Note: the PDK is modified. The flow below ran on IHP SG13G2 with a modified .lib file, in which the cells' delays, pin capacitances and power were randomly rescaled. The results are therefore not those of the original IHP SG13G2. The other PDK files (.lef, .gds, wire RC) are unchanged.

[src/rtl/readout_pkg.sv]
// Shared definitions for the register readout streamer: default digit
// width, FSM state encodings and the counter sizing helper.
package readout_pkg;

    localparam int DIGIT_W_DEF = 4;

    typedef enum logic [1:0] {
        ST_IDLE = 2'd0,
        ST_SEND = 2'd1,
        ST_DONE = 2'd2
    } state_t;

    // Smallest number of bits able to index 'value' distinct codes (min 1).
    function automatic int clog2(input int value);
        int r;
        r = 0;
        while ((1 << r) < value) begin
            r++;
        end
        return (r < 1) ? 1 : r;
    endfunction

endpackage

[src/rtl/reg_readout.sv]
// Reader side of the 16-bit load register. On start it snapshots the
// input word and streams it out one digit per valid/ready transfer, MSB
// digit first, then pulses done.
// Optional build macro SIGNED_EN: treat the word as two's complement,
// stream its magnitude and prefix a sign digit (NDIG+1 transfers).
module reg_readout
    import readout_pkg::*;
#(
    parameter int WIDTH   = 16,
    parameter int DIGIT_W = DIGIT_W_DEF
) (
    input  logic               clk,
    input  logic               rst,
    input  logic               start,
    input  logic [WIDTH-1:0]   in,
    output logic [DIGIT_W-1:0] digit,
    output logic               valid,
    input  logic               ready,
    output logic               last,
    output logic               busy,
    output logic               done
);

    localparam int NDIG = WIDTH / DIGIT_W;
    localparam int CNT_W = clog2(NDIG + 1);
`ifdef SIGNED_EN
    localparam int NXFER = NDIG + 1;
`else
    localparam int NXFER = NDIG;
`endif
    localparam logic [CNT_W-1:0] CNT_INIT = CNT_W'(NXFER - 1);

    state_t             r_state;
    logic [WIDTH-1:0]   r_shadow;
    logic [CNT_W-1:0]   r_cnt;
    logic [DIGIT_W-1:0] r_digit;
    logic               r_valid;
    logic               r_last;
    logic               r_busy;
    logic               r_done;

    state_t             w_state_nxt;
    logic [WIDTH-1:0]   w_shadow_nxt;
    logic [CNT_W-1:0]   w_cnt_nxt;
    logic [DIGIT_W-1:0] w_digit_nxt;
    logic               w_valid_nxt;
    logic               w_last_nxt;
    logic               w_busy_nxt;
    logic               w_done_nxt;
    logic               w_accept;
    logic [WIDTH-1:0]   w_capture;
    logic [WIDTH-1:0]   w_shifted;

`ifdef SIGNED_EN
    // Sign flag and a marker that the sign digit is the one being presented.
    logic               r_sign;
    logic               r_sphase;
    logic               w_sign_nxt;
    logic               w_sphase_nxt;

    // Magnitude of the two's complement word; 0x8000 maps onto itself.
    assign w_capture = in[WIDTH-1] ? (~in + WIDTH'(1)) : in;
`else
    assign w_capture = in;
`endif

    assign w_shifted = r_shadow << DIGIT_W;
    assign w_accept  = r_valid && ready;

    // State register; the only place the FSM state changes.
    // NOTE: sequential state uses non-blocking assignments so every flop
    // samples the values from before the edge, independent of block order.
    always_ff @(posedge clk or posedge rst) begin
        if (rst) begin
            r_state <= ST_IDLE;
        end else begin
            r_state <= w_state_nxt;
        end
    end

    // Next-state, datapath and next-output decode from the current state.
    // NOTE: every signal gets a default before the case so no path leaves
    // one unassigned, which would otherwise infer a latch.
    always_comb begin
        w_state_nxt  = r_state;
        w_shadow_nxt = r_shadow;
        w_cnt_nxt    = r_cnt;
        w_digit_nxt  = r_digit;
        w_valid_nxt  = 1'b0;
        w_last_nxt   = 1'b0;
        w_done_nxt   = 1'b0;
`ifdef SIGNED_EN
        w_sign_nxt   = r_sign;
        w_sphase_nxt = r_sphase;
`endif
        case (r_state)
            ST_IDLE: begin
                if (start) begin
                    w_state_nxt  = ST_SEND;
                    w_shadow_nxt = w_capture;
                    w_cnt_nxt    = CNT_INIT;
                    w_valid_nxt  = 1'b1;
                    w_last_nxt   = (CNT_INIT == '0);
`ifdef SIGNED_EN
                    w_sign_nxt   = in[WIDTH-1];
                    w_sphase_nxt = 1'b1;
                    w_digit_nxt  = DIGIT_W'(in[WIDTH-1]);
`else
                    w_digit_nxt  = w_capture[WIDTH-1 -: DIGIT_W];
`endif
                end
            end
            ST_SEND: begin
                // Without a transfer, digit/last/valid simply hold.
                w_valid_nxt = 1'b1;
                w_last_nxt  = r_last;
`ifdef SIGNED_EN
                if (r_sphase) begin
                    w_digit_nxt = DIGIT_W'(r_sign);
                end
`endif
                if (w_accept) begin
                    if (r_cnt == '0) begin
                        w_state_nxt = ST_DONE;
                        w_valid_nxt = 1'b0;
                        w_last_nxt  = 1'b0;
                        w_done_nxt  = 1'b1;
                    end else begin
                        w_cnt_nxt  = r_cnt - CNT_W'(1);
                        w_last_nxt = (r_cnt == CNT_W'(1));
`ifdef SIGNED_EN
                        if (r_sphase) begin
                            // Sign digit consumed; the unshifted MSB digit follows.
                            w_sphase_nxt = 1'b0;
                            w_digit_nxt  = r_shadow[WIDTH-1 -: DIGIT_W];
                        end else begin
                            w_shadow_nxt = w_shifted;
                            w_digit_nxt  = w_shifted[WIDTH-1 -: DIGIT_W];
                        end
`else
                        w_shadow_nxt = w_shifted;
                        w_digit_nxt  = w_shifted[WIDTH-1 -: DIGIT_W];
`endif
                    end
                end
            end
            ST_DONE: begin
                w_state_nxt = ST_IDLE;
            end
            default: begin
                // Unused encoding: fall back to IDLE on the next edge.
                w_state_nxt = ST_IDLE;
            end
        endcase
        w_busy_nxt = (w_state_nxt != ST_IDLE);
    end

    // Datapath and registered outputs; nothing combinational reaches a port.
    always_ff @(posedge clk or posedge rst) begin
        if (rst) begin
            r_shadow <= '0;
            r_cnt    <= '0;
            r_digit  <= '0;
            r_valid  <= 1'b0;
            r_last   <= 1'b0;
            r_busy   <= 1'b0;
            r_done   <= 1'b0;
`ifdef SIGNED_EN
            r_sign   <= 1'b0;
            r_sphase <= 1'b0;
`endif
        end else begin
            r_shadow <= w_shadow_nxt;
            r_cnt    <= w_cnt_nxt;
            r_digit  <= w_digit_nxt;
            r_valid  <= w_valid_nxt;
            r_last   <= w_last_nxt;
            r_busy   <= w_busy_nxt;
            r_done   <= w_done_nxt;
`ifdef SIGNED_EN
            r_sign   <= w_sign_nxt;
            r_sphase <= w_sphase_nxt;
`endif
        end
    end

    assign digit = r_digit;
    assign valid = r_valid;
    assign last  = r_last;
    assign busy  = r_busy;
    assign done  = r_done;

endmodule

[config.mk]
export PLATFORM = ihp-sg13g2
export DESIGN_NAME = reg_readout
export DESIGN_NICKNAME = d
export VERILOG_FILES = /design/src/rtl/readout_pkg.sv /design/src/rtl/reg_readout.sv
export SDC_FILE = /design/constraint.sdc
export NUM_CORES = 1
export LEC_CHECK = 0
export BUFFER_PORTS_ARGS = -buffer_cell sg13g2_buf_2
export CORE_MARGIN = 35
export CORE_UTILIZATION = 38
export DETAILED_ROUTE_END_ITERATION = 10
export LIB_FILES = /design/modified/sg13g2_stdcell_typ_1p20V_25C.lib
export SYNTH_ARGS = -nofsm -noshare
export SYNTH_HDL_FRONTEND = slang
export SYNTH_SLANG_ARGS = --single-unit
[constraint.sdc]
create_clock -name clk -period 2.63 [get_ports clk]
set_clock_uncertainty 0.2 [all_clocks]
set_input_delay 0.263 -clock clk [delete_from_list [all_inputs] [get_ports clk]]
set_output_delay 0.263 -clock clk [all_outputs]
set_load 0.05 [all_outputs]
[ihp-sg13g2_excerpts/config.mk]
# From ihp-sg13g2/config.mk (excerpt)
# A value set with ?= is a default, which the design's own settings replace.
export DONT_USE_CELLS += \
sg13g2_lgcp_1 \
sg13g2_sighold \
sg13g2_slgcp_1 \
sg13g2_dfrbp_2
export CORE_MARGIN ?= 17.5
export PLACE_DENSITY ?= 0.65
export MIN_ROUTING_LAYER    ?= Metal2
export MAX_ROUTING_LAYER    ?= Metal5
[ihp-sg13g2_excerpts/tech.lef]
# From ihp-sg13g2/lef/sg13g2_tech.lef (excerpt)
LAYER Metal2
  TYPE ROUTING ;
  DIRECTION VERTICAL ;
  PITCH 0.48 ;
  WIDTH 0.20 ;
END Metal2
LAYER Metal3
  TYPE ROUTING ;
  DIRECTION HORIZONTAL ;
  PITCH 0.42 ;
  WIDTH 0.20 ;
END Metal3
LAYER Metal4
  TYPE ROUTING ;
  DIRECTION VERTICAL ;
  PITCH 0.48 ;
  WIDTH 0.20 ;
END Metal4
LAYER Metal5
  TYPE ROUTING ;
  DIRECTION HORIZONTAL ;
  PITCH 0.42 ;
  WIDTH 0.20 ;
END Metal5
# From ihp-sg13g2/lef/sg13g2_stdcell.lef (excerpt)
SITE CoreSite
  CLASS CORE ;
  SIZE 0.48 BY 3.78 ;
END CoreSite
[ihp-sg13g2_excerpts/setRC.tcl]
# From ihp-sg13g2/setRC.tcl (excerpt)
# Resistance in kohm and capacitance in pF, per um of wire. Final timing uses extracted values instead.
set_layer_rc -layer Metal2 -resistance 2.53519E-03 -capacitance 1.69121E-04
set_layer_rc -layer Metal3 -resistance 1.54329E-03 -capacitance 1.82832E-04
set_layer_rc -layer Metal4 -resistance 6.31424E-04 -capacitance 1.66454E-04
set_layer_rc -layer Metal5 -resistance 6.84051E-04 -capacitance 8.57431E-05
set_wire_rc -signal -resistance 2.07259E-03 -capacitance 1.73072E-04
set_wire_rc -clock -resistance 2.48603E-03 -capacitance 1.44812E-04
[ihp-sg13g2_excerpts/modified/cells.lib]
/* modified .lib: these are not the original PDK's values */
/* Excerpt of the modified library that the flow read. It holds, for a selection of cell families,
   the type with the most total area after synthesis of run 1. Some cells of the worst setup path
   after layout of run 1 are included. Delay tables are given for some arcs of that path, cut to the
   rows and columns near its slews and loads. Of an arc's conditions, only those that set its delay
   on the path are kept. The other tables are samples, cut to their first index points. Everything
   else is left out. */
/* /design/modified/sg13g2_stdcell_typ_1p20V_25C.lib (modified) */
library (sg13g2_stdcell_typ_1p20V_25C) {
  delay_model : table_lookup;
  capacitive_load_unit (1,pf);
  leakage_power_unit : "1pW";
  time_unit : "1ns";
  voltage_unit : "1V";
  nom_voltage : 1.2;
  power_lut_template (POWER_7x7ds1) {
    variable_1 : input_transition_time;
    variable_2 : total_output_net_capacitance;
  }
  lu_table_template (TIMING_DELAY_7x7ds1) {
    variable_1 : input_net_transition;
    variable_2 : total_output_net_capacitance;
  }
  power_lut_template (passive_POWER_7x1ds1) {
    variable_1 : input_transition_time;
  }
  cell (sg13g2_a21oi_1) {
    area : 9.072;
    cell_leakage_power : 74.41;
    pin (Y) {
      direction : "output";
      function : "!((A1*A2)+B1)";
      timing () {
        related_pin : "B1";
        timing_sense : negative_unate;
        timing_type : combinational;
        when : "(A1 * !A2)";
        cell_rise (TIMING_DELAY_7x7ds1) {
          index_1 ("0.0186, 0.0966");
          index_2 ("0.001, 0.0234");
          values ( \
            "0.0420392, 0.168988", \
            "0.0679005, 0.202463" \
          );
        }
      }
      internal_power () {
        related_pin : "B1";
        rise_power (POWER_7x7ds1) {
          index_1 ("0.0186, 0.0966");
          index_2 ("0.001, 0.0234");
          values ( \
            "0.00357174, 0.00428438", \
            "0.00347707, 0.00388802" \
          );
        }
      }
    }
    pin (A1) {
      direction : "input";
      capacitance : 0.00430991;
    }
    pin (A2) {
      direction : "input";
      capacitance : 0.00436077;
    }
    pin (B1) {
      direction : "input";
      capacitance : 0.00411595;
    }
  }
  cell (sg13g2_a221oi_1) {
    area : 14.5152;
    pin (Y) {
      direction : "output";
      function : "!((A1*A2)+(B1*B2)+C1)";
      timing () {
        related_pin : "A1";
        timing_sense : negative_unate;
        timing_type : combinational;
        when : "(A2 * B1 * !B2 * !C1)";
        cell_rise (TIMING_DELAY_7x7ds1) {
          index_1 ("0.0186, 0.0966, 0.174, 0.3294");
          index_2 ("0.0234, 0.039");
          values ( \
            "0.291982, 0.422675", \
            "0.32091, 0.451927", \
            "0.342715, 0.474011", \
            "0.381854, 0.514887" \
          );
        }
      }
    }
    pin (A1) {
      direction : "input";
      capacitance : 0.00424217;
    }
    pin (A2) {
      direction : "input";
      capacitance : 0.00429353;
    }
    pin (B1) {
      direction : "input";
      capacitance : 0.00418208;
    }
    pin (B2) {
      direction : "input";
      capacitance : 0.00431944;
    }
    pin (C1) {
      direction : "input";
      capacitance : 0.00408394;
    }
  }
  cell (sg13g2_and2_1) {
    area : 9.072;
    cell_leakage_power : 96.327;
    pin (X) {
      direction : "output";
      function : "(A*B)";
      timing () {
        related_pin : "A";
        timing_sense : positive_unate;
        timing_type : combinational;
        cell_rise (TIMING_DELAY_7x7ds1) {
          index_1 ("0.0186, 0.0966, 0.174");
          index_2 ("0.001, 0.0234");
          values ( \
            "0.0702754, 0.143187", \
            "0.104396, 0.17834", \
            "0.126788, 0.201607" \
          );
        }
      }
    }
    pin (A) {
      direction : "input";
      capacitance : 0.00381384;
    }
    pin (B) {
      direction : "input";
      capacitance : 0.00380418;
    }
  }
  cell (sg13g2_buf_1) {
    area : 7.2576;
    pin (X) {
      direction : "output";
      function : "A";
      timing () {
        related_pin : "A";
        timing_sense : positive_unate;
        timing_type : combinational;
        cell_rise (TIMING_DELAY_7x7ds1) {
          index_1 ("0.0966, 0.174");
          index_2 ("0.0234, 0.039, 0.0648");
          values ( \
            "0.182058, 0.235307, 0.322922", \
            "0.20835, 0.261498, 0.34926" \
          );
        }
      }
    }
    pin (A) {
      direction : "input";
      capacitance : 0.00230866;
    }
  }
  cell (sg13g2_buf_2) {
    area : 9.072;
    pin (X) {
      direction : "output";
      function : "A";
      timing () {
        related_pin : "A";
        timing_sense : positive_unate;
        timing_type : combinational;
        cell_rise (TIMING_DELAY_7x7ds1) {
          index_1 ("0.3294, 0.6408");
          index_2 ("0.001, 0.0468");
          values ( \
            "0.186406, 0.280255", \
            "0.245143, 0.351054" \
          );
        }
      }
    }
    pin (A) {
      direction : "input";
      capacitance : 0.00267165;
    }
  }
  cell (sg13g2_buf_8) {
    area : 23.5872;
    cell_leakage_power : 526.444;
    pin (X) {
      direction : "output";
      function : "A";
    }
    pin (A) {
      direction : "input";
      capacitance : 0.0087371;
    }
  }
  cell (sg13g2_dfrbpq_1) {
    area : 48.9888;
    cell_leakage_power : 464.57;
    pin (Q) {
      direction : "output";
      function : "IQ";
      timing () {
        related_pin : "CLK";
        timing_sense : non_unate;
        timing_type : rising_edge;
        cell_fall (TIMING_DELAY_7x7ds1) {
          index_1 ("0.0186, 0.0966, 0.174");
          index_2 ("0.0234, 0.039");
          values ( \
            "0.204936, 0.238856", \
            "0.241916, 0.275971", \
            "0.266665, 0.300683" \
          );
        }
      }
    }
    pin (CLK) {
      direction : "input";
      capacitance : 0.0034344;
      internal_power () {
        rise_power (passive_POWER_7x1ds1) {
          index_1 ("0.0186, 0.0966, 0.174");
          values ( \
            "0.0111573, 0.0107671, 0.0107938" \
          );
        }
      }
    }
    pin (D) {
      direction : "input";
      capacitance : 0.00176033;
    }
    pin (RESET_B) {
      direction : "input";
      capacitance : 0.00630746;
    }
    ff (IQ,IQN) {
      clear : "RESET_B'";
      clocked_on : "CLK";
      next_state : "D";
    }
  }
  cell (sg13g2_inv_1) {
    area : 5.4432;
    cell_leakage_power : 49.1425;
    pin (Y) {
      direction : "output";
      function : "!(A)";
      timing () {
        related_pin : "A";
        timing_sense : negative_unate;
        timing_type : combinational;
        cell_rise (TIMING_DELAY_7x7ds1) {
          index_1 ("0.0186, 0.0966, 0.174");
          index_2 ("0.001, 0.0234");
          values ( \
            "0.0228268, 0.0942356", \
            "0.0442151, 0.141391", \
            "0.0548998, 0.178743" \
          );
        }
      }
    }
    pin (A) {
      direction : "input";
      capacitance : 0.00326889;
    }
  }
  cell (sg13g2_nand2_1) {
    area : 7.2576;
    cell_leakage_power : 63.3716;
    pin (Y) {
      direction : "output";
      function : "!(A*B)";
    }
    pin (A) {
      direction : "input";
      capacitance : 0.0040403;
    }
    pin (B) {
      direction : "input";
      capacitance : 0.00416937;
    }
  }
  cell (sg13g2_nand2b_1) {
    area : 9.072;
    pin (Y) {
      direction : "output";
      function : "!(!A_N*B)";
      timing () {
        related_pin : "A_N";
        timing_sense : positive_unate;
        timing_type : combinational;
        cell_fall (TIMING_DELAY_7x7ds1) {
          index_1 ("0.0966, 0.174, 0.3294");
          index_2 ("0.001, 0.0234");
          values ( \
            "0.13375, 0.269997", \
            "0.161924, 0.29859", \
            "0.201138, 0.339346" \
          );
        }
      }
    }
    pin (A_N) {
      direction : "input";
      capacitance : 0.00313905;
    }
    pin (B) {
      direction : "input";
      capacitance : 0.00423552;
    }
  }
  cell (sg13g2_nor2_1) {
    area : 7.2576;
    cell_leakage_power : 36.4863;
    pin (Y) {
      direction : "output";
      function : "!(A+B)";
      timing () {
        related_pin : "B";
        timing_sense : negative_unate;
        timing_type : combinational;
        cell_fall (TIMING_DELAY_7x7ds1) {
          index_1 ("0.174, 0.3294, 0.6408");
          index_2 ("0.001, 0.0234");
          values ( \
            "0.0627251, 0.177281", \
            "0.0791996, 0.236393", \
            "0.100422, 0.322903" \
          );
        }
      }
      internal_power () {
        related_pin : "B";
        rise_power (POWER_7x7ds1) {
          index_1 ("0.0186, 0.0966");
          index_2 ("0.001, 0.0234, 0.039");
          values ( \
            "0.00300584, 0.00356805, 0.00357143", \
            "0.00289359, 0.00322721, 0.00327501" \
          );
        }
      }
    }
    pin (A) {
      direction : "input";
      capacitance : 0.00343597;
    }
    pin (B) {
      direction : "input";
      capacitance : 0.00329854;
    }
  }
  cell (sg13g2_o21ai_1) {
    area : 9.072;
    cell_leakage_power : 62.0536;
    pin (Y) {
      direction : "output";
      function : "!((A1+A2)*B1)";
      timing () {
        related_pin : "A1";
        timing_sense : negative_unate;
        timing_type : combinational;
        cell_rise (TIMING_DELAY_7x7ds1) {
          index_1 ("0.0186, 0.0966, 0.174");
          index_2 ("0.001, 0.0234, 0.039");
          values ( \
            "0.0855571, 0.286243, 0.42366", \
            "0.122046, 0.327721, 0.4655", \
            "0.145772, 0.363219, 0.501503" \
          );
        }
      }
    }
    pin (A1) {
      direction : "input";
      capacitance : 0.003911;
    }
    pin (A2) {
      direction : "input";
      capacitance : 0.0038751;
    }
    pin (B1) {
      direction : "input";
      capacitance : 0.00372317;
    }
  }
  cell (sg13g2_or2_1) {
    area : 9.072;
    cell_leakage_power : 82.7244;
    pin (X) {
      direction : "output";
      function : "(A+B)";
      timing () {
        related_pin : "A";
        timing_sense : positive_unate;
        timing_type : combinational;
        cell_rise (TIMING_DELAY_7x7ds1) {
          index_1 ("0.0186, 0.0966");
          index_2 ("0.001, 0.0234");
          values ( \
            "0.0665127, 0.144362", \
            "0.110366, 0.188833" \
          );
        }
      }
    }
    pin (A) {
      direction : "input";
      capacitance : 0.00343156;
    }
    pin (B) {
      direction : "input";
      capacitance : 0.003193;
    }
  }
}
Results with the modified .lib:
Use of the excerpt's cells after synthesis of run 1
{"cell": "dfrbpq_1", "count": 23, "area_um2": 1126.7}
{"cell": "a21oi_1", "count": 26, "area_um2": 235.9}
{"cell": "nor2_1", "count": 22, "area_um2": 159.7}
{"cell": "and2_1", "count": 10, "area_um2": 90.7}
{"cell": "o21ai_1", "count": 7, "area_um2": 63.5}
{"cell": "nand2_1", "count": 5, "area_um2": 36.3}
{"cell": "nand2b_1", "count": 4, "area_um2": 36.3}
{"cell": "inv_1", "count": 6, "area_um2": 32.7}
{"cell": "buf_8", "count": 1, "area_um2": 23.6}
{"cell": "buf_2", "count": 2, "area_um2": 18.1}
{"cell": "a221oi_1", "count": 1, "area_um2": 14.5}
{"cell": "buf_1", "count": 2, "area_um2": 14.5}
{"cell": "or2_1", "count": 1, "area_um2": 9.1}
{"cell": "types not in the excerpt (6)", "count": 7, "area_um2": 76.2}
{"cell": "all cells", "count": 117, "area_um2": 1937.8}

Cell delays on the worst setup path of the routed design of run 1
Extracted parasitics: loads include the wires, and delays are computed at the effective capacitance, not at the whole load.
{"block": "layout_launch", "path_kind": "reg-to-reg", "launch_clock_arrival_ns": 0.2480}
{"cell": "dfrbpq_1", "pins": "CLK->Q", "edges": "rise->fall", "input_wire_delay_ns": 0.0000, "in_slew_ns": 0.0597, "output_load_pF": 0.0308, "arc_delay_ns": 0.2402}
{"cell": "nand2b_1", "pins": "A_N->Y", "edges": "fall->fall", "input_wire_delay_ns": 0.0004, "in_slew_ns": 0.0978, "output_load_pF": 0.0139, "arc_delay_ns": 0.2124}
{"cell": "a221oi_1", "pins": "A1->Y", "edges": "fall->rise", "input_wire_delay_ns": 0.0001, "in_slew_ns": 0.1293, "output_load_pF": 0.0291, "arc_delay_ns": 0.3780}
{"cell": "buf_2", "pins": "A->X", "edges": "rise->rise", "input_wire_delay_ns": 0.0003, "in_slew_ns": 0.3938, "output_load_pF": 0.0311, "arc_delay_ns": 0.2616}
{"cell": "buf_1", "pins": "A->X", "edges": "rise->rise", "input_wire_delay_ns": 0.0004, "in_slew_ns": 0.0994, "output_load_pF": 0.0419, "arc_delay_ns": 0.2455}
{"cell": "nor2_1", "pins": "B->Y", "edges": "rise->fall", "input_wire_delay_ns": 0.0005, "in_slew_ns": 0.2144, "output_load_pF": 0.0066, "arc_delay_ns": 0.0986}
{"cell": "a21oi_1", "pins": "B1->Y", "edges": "fall->rise", "input_wire_delay_ns": 0.0000, "in_slew_ns": 0.0690, "output_load_pF": 0.0029, "arc_delay_ns": 0.0701}
{"block": "layout_path_end", "arrival_ns": 1.7560, "required_ns": 2.5589, "slack_ns": 0.8029}

Results with the modified .lib:
==> metrics.cfg, run 1 <==
[worst_hold_path]
worstHoldPathType = input pin to flip-flop

[detailed_routing]
wl_metal2_mm = 2.04
route.detailed.drc = 0
firstDrtPassIters = 3
detail-route-antenna-nets = 0
dr_wl_metal3_mm = 1.86
routed_wl_mm = 3.90
wl_metal4_um = 5
num_vias = 850
vias_per_cell = 5.48
drt-initial-drc-count = 28
avgRoutedWirePerCell_um = 25.2

[cts]
clockBufferDepth = 2
cts_tree = built
clock_latency_ns = 0.25
root_buffer = buf_4
hold_buffers = 0
htree_levels = 2
numCtsBuffers = 5
cts_sinks = 23
ctsResizeCount = 0
post-cts-setup-buffer-count = 0
clkTransAtPathRegs_ns = 0.06

[setup_path]
critical_path_peak_fanout = 8
cp_top_family = buffers and inverters
cp.arrival_ns = 1.76
required_ns = 2.56
slowest_delay_ns = 0.38
worst_setup_path_start_kind = flip-flop
worst-path-buf-inv = 2
crit_type = flip-flop to flip-flop
crit_path_end_kind = flip-flop
crit_path_cell_trace = nand2b_1 -> a221oi_1 -> buf_2 -> buf_1 -> nor2_1 -> a21oi_1
crit_slowest_cell = a221oi_1

[finish]
nNetsFinal = 176
drive_above_1_share = 0.219
area_growth_pct = 17.7
final_common_cell = buf_2
final_cell_mix = buf_2 (28), a21oi_1 (26), dfrbpq_1 (23)
n_antenna_cell = 0

[grt]
grt_pass1_vias = 947
grt_max_degree = 9
antenna_found_initial = 0
grt_pass1_wl_mm = 6.06
overflow = 0
grt.total_usage = 0.0286

[timing]
finalSetupTns_ns = 0
min_period_ns = 1.83
slew_violations = 0
timing.fmax_mhz = 547
fin_hold_ws_ns = 0.0200
setup_viol = 0
period_share = 0.695
final-hold-violation-count = 0
drv_fanout = 0
worstMarginPinSlew_ns = 0.394
slew_headroom = 0.843
rsz0062_at_grt = no

[placement]
hpwl_mm = 3.22
io_buffers = 27
gp_congestion = 0.509

[floorplanning]
coreArea_mm2 = 0.00483
initial_core_util = 0.401
row_count = 18
die_y_um = 141
tap_cells = 0
dieWidth_um = 141
pin_count = 28
die-area_mm2 = 0.0200

[power]
power_density_mw_per_mm2 = 690
leakage_nw = 103
ir_worst_vdd_v = 0.00398

[logic_synthesis]
netlist_instances = 117
synth.area.top_cells = dfrbpq_1 (58%), a21oi_1 (12%), nor2_1 (8.2%)
yosys_warnings = 1
synth.net_count = 137
yosys.area.top_type_share = 0.581
yosysUniqueCellTypes = 19
avgSynthCellArea_um2 = 16.6
yosysTopAreaCell = dfrbpq_1
seq_area_frac_synth = 0.581
synth_area_mm2 = 0.00194
synth_seq_cells = 23

[outcome]
outcome = completed

[flow_run]
max_cap_violations = 0

## cell usage after synthesis
library cell	number
a21oi_1	26
dfrbpq_1	23
nor2_1	22
and2_1	10
o21ai_1	7
inv_1	6
nand2_1	5
nand2b_1	4
buf_1	2
buf_2	2
nand3_1	2
a21o_1	1
a221oi_1	1
and3_1	1
buf_4	1
buf_8	1
nor2b_1	1
nor3_1	1
or2_1	1
## registers in the layout (all words and copies together) (netlist names)
| register | cells |
|---|---|
| r_shadow | 12 |
| digit | 4 |
| r_cnt | 3 |
| busy | 1 |
| done | 1 |
| last | 1 |
| r_state | 1 |
## worst reg2reg max path, stage by stage, from the launching register on
cell and delay (ns):
dfrbpq_1 0.24, nand2b_1 0.21, a221oi_1 0.38, buf_2 0.26, buf_1 0.25, nor2_1 0.10
a21oi_1 0.07
## power by group
part           total (mW)  switching (mW)  internal (mW)
sequential          0.757          0.0608          0.697
clock               0.220          0.0854          0.135
combinational       0.597           0.332          0.265
## worst paths after layout
| path | from | to | slack, ns | depth (start not counted) |
|---|---|---|---|---|
| setup reg to reg | r_state[0]$_DFF_PP0_ | r_shadow[11]$_DFFE_PP0P_ | 0.80 | 6 |
| min in group asynchronous | rst | busy$_DFF_PP0_ | 0.14 | 2 |
| hold / removal | in[2] | r_shadow[2]$_DFFE_PP0P_ | 0.02 | 3 |
| setup / recovery | r_state[0]$_DFF_PP0_ | r_shadow[11]$_DFFE_PP0P_ | 0.80 | 6 |
| max in group asynchronous | rst | digit[3]$_DFFE_PP0P_ | 1.41 | 4 |
| hold reg to reg | r_cnt[2]$_DFFE_PP0P_ | r_cnt[2]$_DFFE_PP0P_ | 0.12 | 1 |
## area by class of cell
class                   instances  area, µm²
clock buffers                   6       87.1
fillers                       313       2550
inverters                       6       32.7
multi-input cells              82        708
flip-flops and latches         23       1130
repair buffers                 38        327
## layer usage
| layer | track usage | vias to the layer above | part of all wire |
|---|---|---|---|
| Metal1 | - | 481 | - |
| Metal2 | 0.0678 | 367 | 0.52 |
| Metal3 | 0.0485 | 2 | 0.48 |
| Metal4 | 0 | 0 | 0.0013 |
| Metal5 | 0 | - | 0 |
## cells by family after synthesis
| group | synth area share |
|---|---|
| DFF | 0.581 |
| buffers and inverters | 0.0534 |
| and+or+nand+nor | 0.197 |
| AOI/OAI and AO/OA | 0.169 |
## metrics by stage
stage	instances	cell area (µm²)	utilization	total power [mW]	setup slack, ns
after floorplan	117	1940	-	1.24	1.16
after global placement	149	2190	0.454	1.36	0.771
after detailed placement	149	2190	0.454	1.37	0.723
after CTS	155	2280	0.472	1.59	0.806
after global routing	155	2280	0.472	1.66	0.652
final	155	2280	0.472	1.57	0.803
(Power assumes the default switching activity.)
==> run 2, diff against run 1 <==
- clock period: 2.63 -> 1.76 ns (I/O delays scaled with it)
Results with the modified .lib:
==> run 2 against run 1 <==
  * Cell area up 16%
  * Hold slack worse by 0.0024 ns
  * Clock-buffer cell count unchanged
  * Sequential cell count unchanged
  * Global-route usage about the same
  * Clock power up 47%
  * Critical endpoint is now digit[2]$_DFFE_PP0P_
  * Register-to-register slack worse by 0.59 ns
  * Non-clock buffer count up 24
  * Combinational power up 73%
  * Setup slack worse by 0.72 ns
==> metrics.cfg, run 2 (synthesis gave the netlist of run 1 again) <==
[placement]
gp_congestion = 0.513  ; +0.69%
placedCellCount = 153  ; +2.7%
hpwl_mm = 3.36  ; +4.6%
placed_cell_area_mm2 = 0.00225  ; +2.5%
io_buffers = 27  ; unchanged
pre_cts_slack_ns = 0.181  ; -0.542 ns

[timing]
timing.fmax_mhz = 595
rsz0062_at_grt = no
final-hold-violation-count = 0  ; unchanged
finalSetupTns_ns = 0  ; unchanged
slew_headroom = 0.871  ; +0.0284
min_period_ns = 1.68
worstMarginPinSlew_ns = 0.323  ; -0.0711 ns
period_share = 0.955
slew_violations = 0  ; unchanged
final.setup.worst_slack_ns = 0.0784  ; -0.724 ns
drv_fanout = 0  ; unchanged
setup_viol = 0  ; unchanged

[floorplanning]
row_count = 18  ; unchanged
die_y_um = 141  ; unchanged
tap_cells = 0  ; unchanged
coreArea_mm2 = 0.00483  ; unchanged
die-area_mm2 = 0.0200  ; unchanged
pin_count = 28  ; unchanged
initial_core_util = 0.401  ; unchanged
dieWidth_um = 141  ; unchanged

[setup_path]
crit_slowest_cell = dlygate4sd3_1
crit_path_cell_trace = dlygate4sd3_1 -> buf_2 -> nand2b_1 -> a221oi_1 -> buf_1 -> buf_1 -> nor2_1 -> a21oi_1
cp-startpoint = start
reg2reg_slack_ns = 0.21  ; -0.59 ns
worst-path-stages = 8  ; +2
worst_setup_path_start_kind = input pin
required_ns = 1.67  ; -0.89 ns
cp_top_family = buffers and inverters
slowest_delay_ns = 0.42  ; +0.04 ns
worst-path-buf-inv = 4  ; +2
crit_type = input pin to flip-flop
r2r_start = r_state[0]$_DFF_PP0_
critical_path_peak_fanout = 5  ; -3
reg2reg_to = digit[2]$_DFFE_PP0P_
r2r_cells = 6  ; unchanged
crit_path_end_kind = flip-flop
path_common_cell = buf_1
cp.arrival_ns = 1.60  ; -0.16 ns

[detailed_routing]
detail-route-antenna-nets = 0  ; unchanged
routed_wl_mm = 4.20  ; +7.6%
wl_metal4_um = 80  ; +1500%
wl_metal2_mm = 2.21  ; +8.6%
num_vias = 963  ; +13%
dr_wl_metal3_mm = 1.91  ; +2.4%
firstDrtPassIters = 4  ; +1
drt-initial-drc-count = 58  ; +110%
avgRoutedWirePerCell_um = 23.5  ; -6.8%
route.detailed.drc = 0  ; unchanged
vias_per_cell = 5.38  ; -1.9%

[flow_run]
max_cap_violations = 0  ; unchanged

[worst_hold_path]
hp-start = ready
min_to = last$_DFFE_PP0P_
hold_depth = 3  ; unchanged
worstHoldPathType = input pin to flip-flop

[cts]
htree_levels = 2  ; unchanged
numCtsBuffers = 5  ; unchanged
root_buffer = buf_4
cts_sinks = 23  ; unchanged
clkTransAtPathRegs_ns = 0.05  ; about the same
cts_tree = built
clock_latency_ns = 0.24  ; about the same
clockBufferDepth = 2  ; unchanged

[finish]
post-route-util = 0.550  ; +0.0777
fin_cells = 179  ; +15%
final_cell_mix = buf_2 (31), a21oi_1 (26), dfrbpq_1 (23)
largest_reg_flops = 12  ; unchanged
n_antenna_cell = 0  ; unchanged
stdcell_area_mm2 = 0.00266  ; +16%
drive_above_1_share = 0.218  ; -0.00148
area_growth_pct = 37.1
final_common_cell = buf_2
nNetsFinal = 200  ; +14%
regMostFlops = r_shadow

[grt]
grt.total_usage = 0.0285  ; -0.0000498
grt_pass1_vias = 983  ; +3.8%
grt_pass1_wl_mm = 6.26  ; +3.3%
antenna_found_initial = 0  ; unchanged
overflow = 0  ; unchanged
grt_max_degree = 9  ; unchanged

[power]
leakage_nw = 96.9  ; -5.9%
power_density_mw_per_mm2 = 938  ; +36%
ir_worst_vdd_v = 0.00518  ; +30%

[outcome]
outcome = completed

==> run 2: cell count changes in the layout (fill, tap and decap cells not counted) <==
cell	before	now
dlygate4sd3_1	0	19
buf_2	28	31
buf_4	6	7
buf_8	0	1
==> run 2: final cells by class <==
cell class                      instances  area (µm²)
Fill cell                             280        2180
Timing Repair Buffer                   62         702
Inverter                                6        32.7
Sequential cell                        23        1130
Multi-Input combinational cell         82         708
Clock buffer                            6        87.1
==> run 2: worst register-to-register path, delay by kind of cell, from the launching register on <==
kind | cells | stage delay (ns)
compound gates | 2 | 0.34
buf+inv | 2 | 0.32
simple gates | 2 | 0.31
flops | 1 | 0.27
==> run 2: what timing repair did <==
item	CTS	global route
endpoints found under the setup margin	0	5
setup buffers	0	1
hold endpoints to repair	19	0
hold buffers	19	0
resized for setup	0	2
==> run 2: worst max-delay path by stage <==
stage / to
6_report: digit[2]$_DFFE_PP0P_
2_1_floorplan: digit[0]$_DFFE_PP0P_
3_3_place_gp: digit[3]$_DFFE_PP0P_
4_1_cts: digit[3]$_DFFE_PP0P_
5_1_grt: digit[2]$_DFFE_PP0P_
3_5_place_dp: r_shadow[11]$_DFFE_PP0P_
==> run 2: metrics by stage <==
stage / hold slack (ns) / total power, mW
after CTS: 0.00552 / 2.49
final: 0.0176 / 2.49
after global routing: 0.0141 / 2.62
after detailed placement: 0.112 / 2.13
after global placement: 0.110 / 2.11
after floorplan: 0.0705 / 1.86
==> run 2: power breakdown <==
| group | internal (mW) | switching [mW] | total [mW] |
|---|---|---|---|
| clock network | 0.201 | 0.122 | 0.324 |
| registers | 1.04 | 0.0968 | 1.14 |
| logic | 0.514 | 0.517 | 1.03 |
==> run 2: layer usage <==
layer	part of all wire	GRT usage	vias to the layer above
Metal2	0.53	0.0683	417
Metal1	-	-	529
Metal3	0.45	0.0479	17
Metal4	0.019	0	0
Metal5	0	0	-
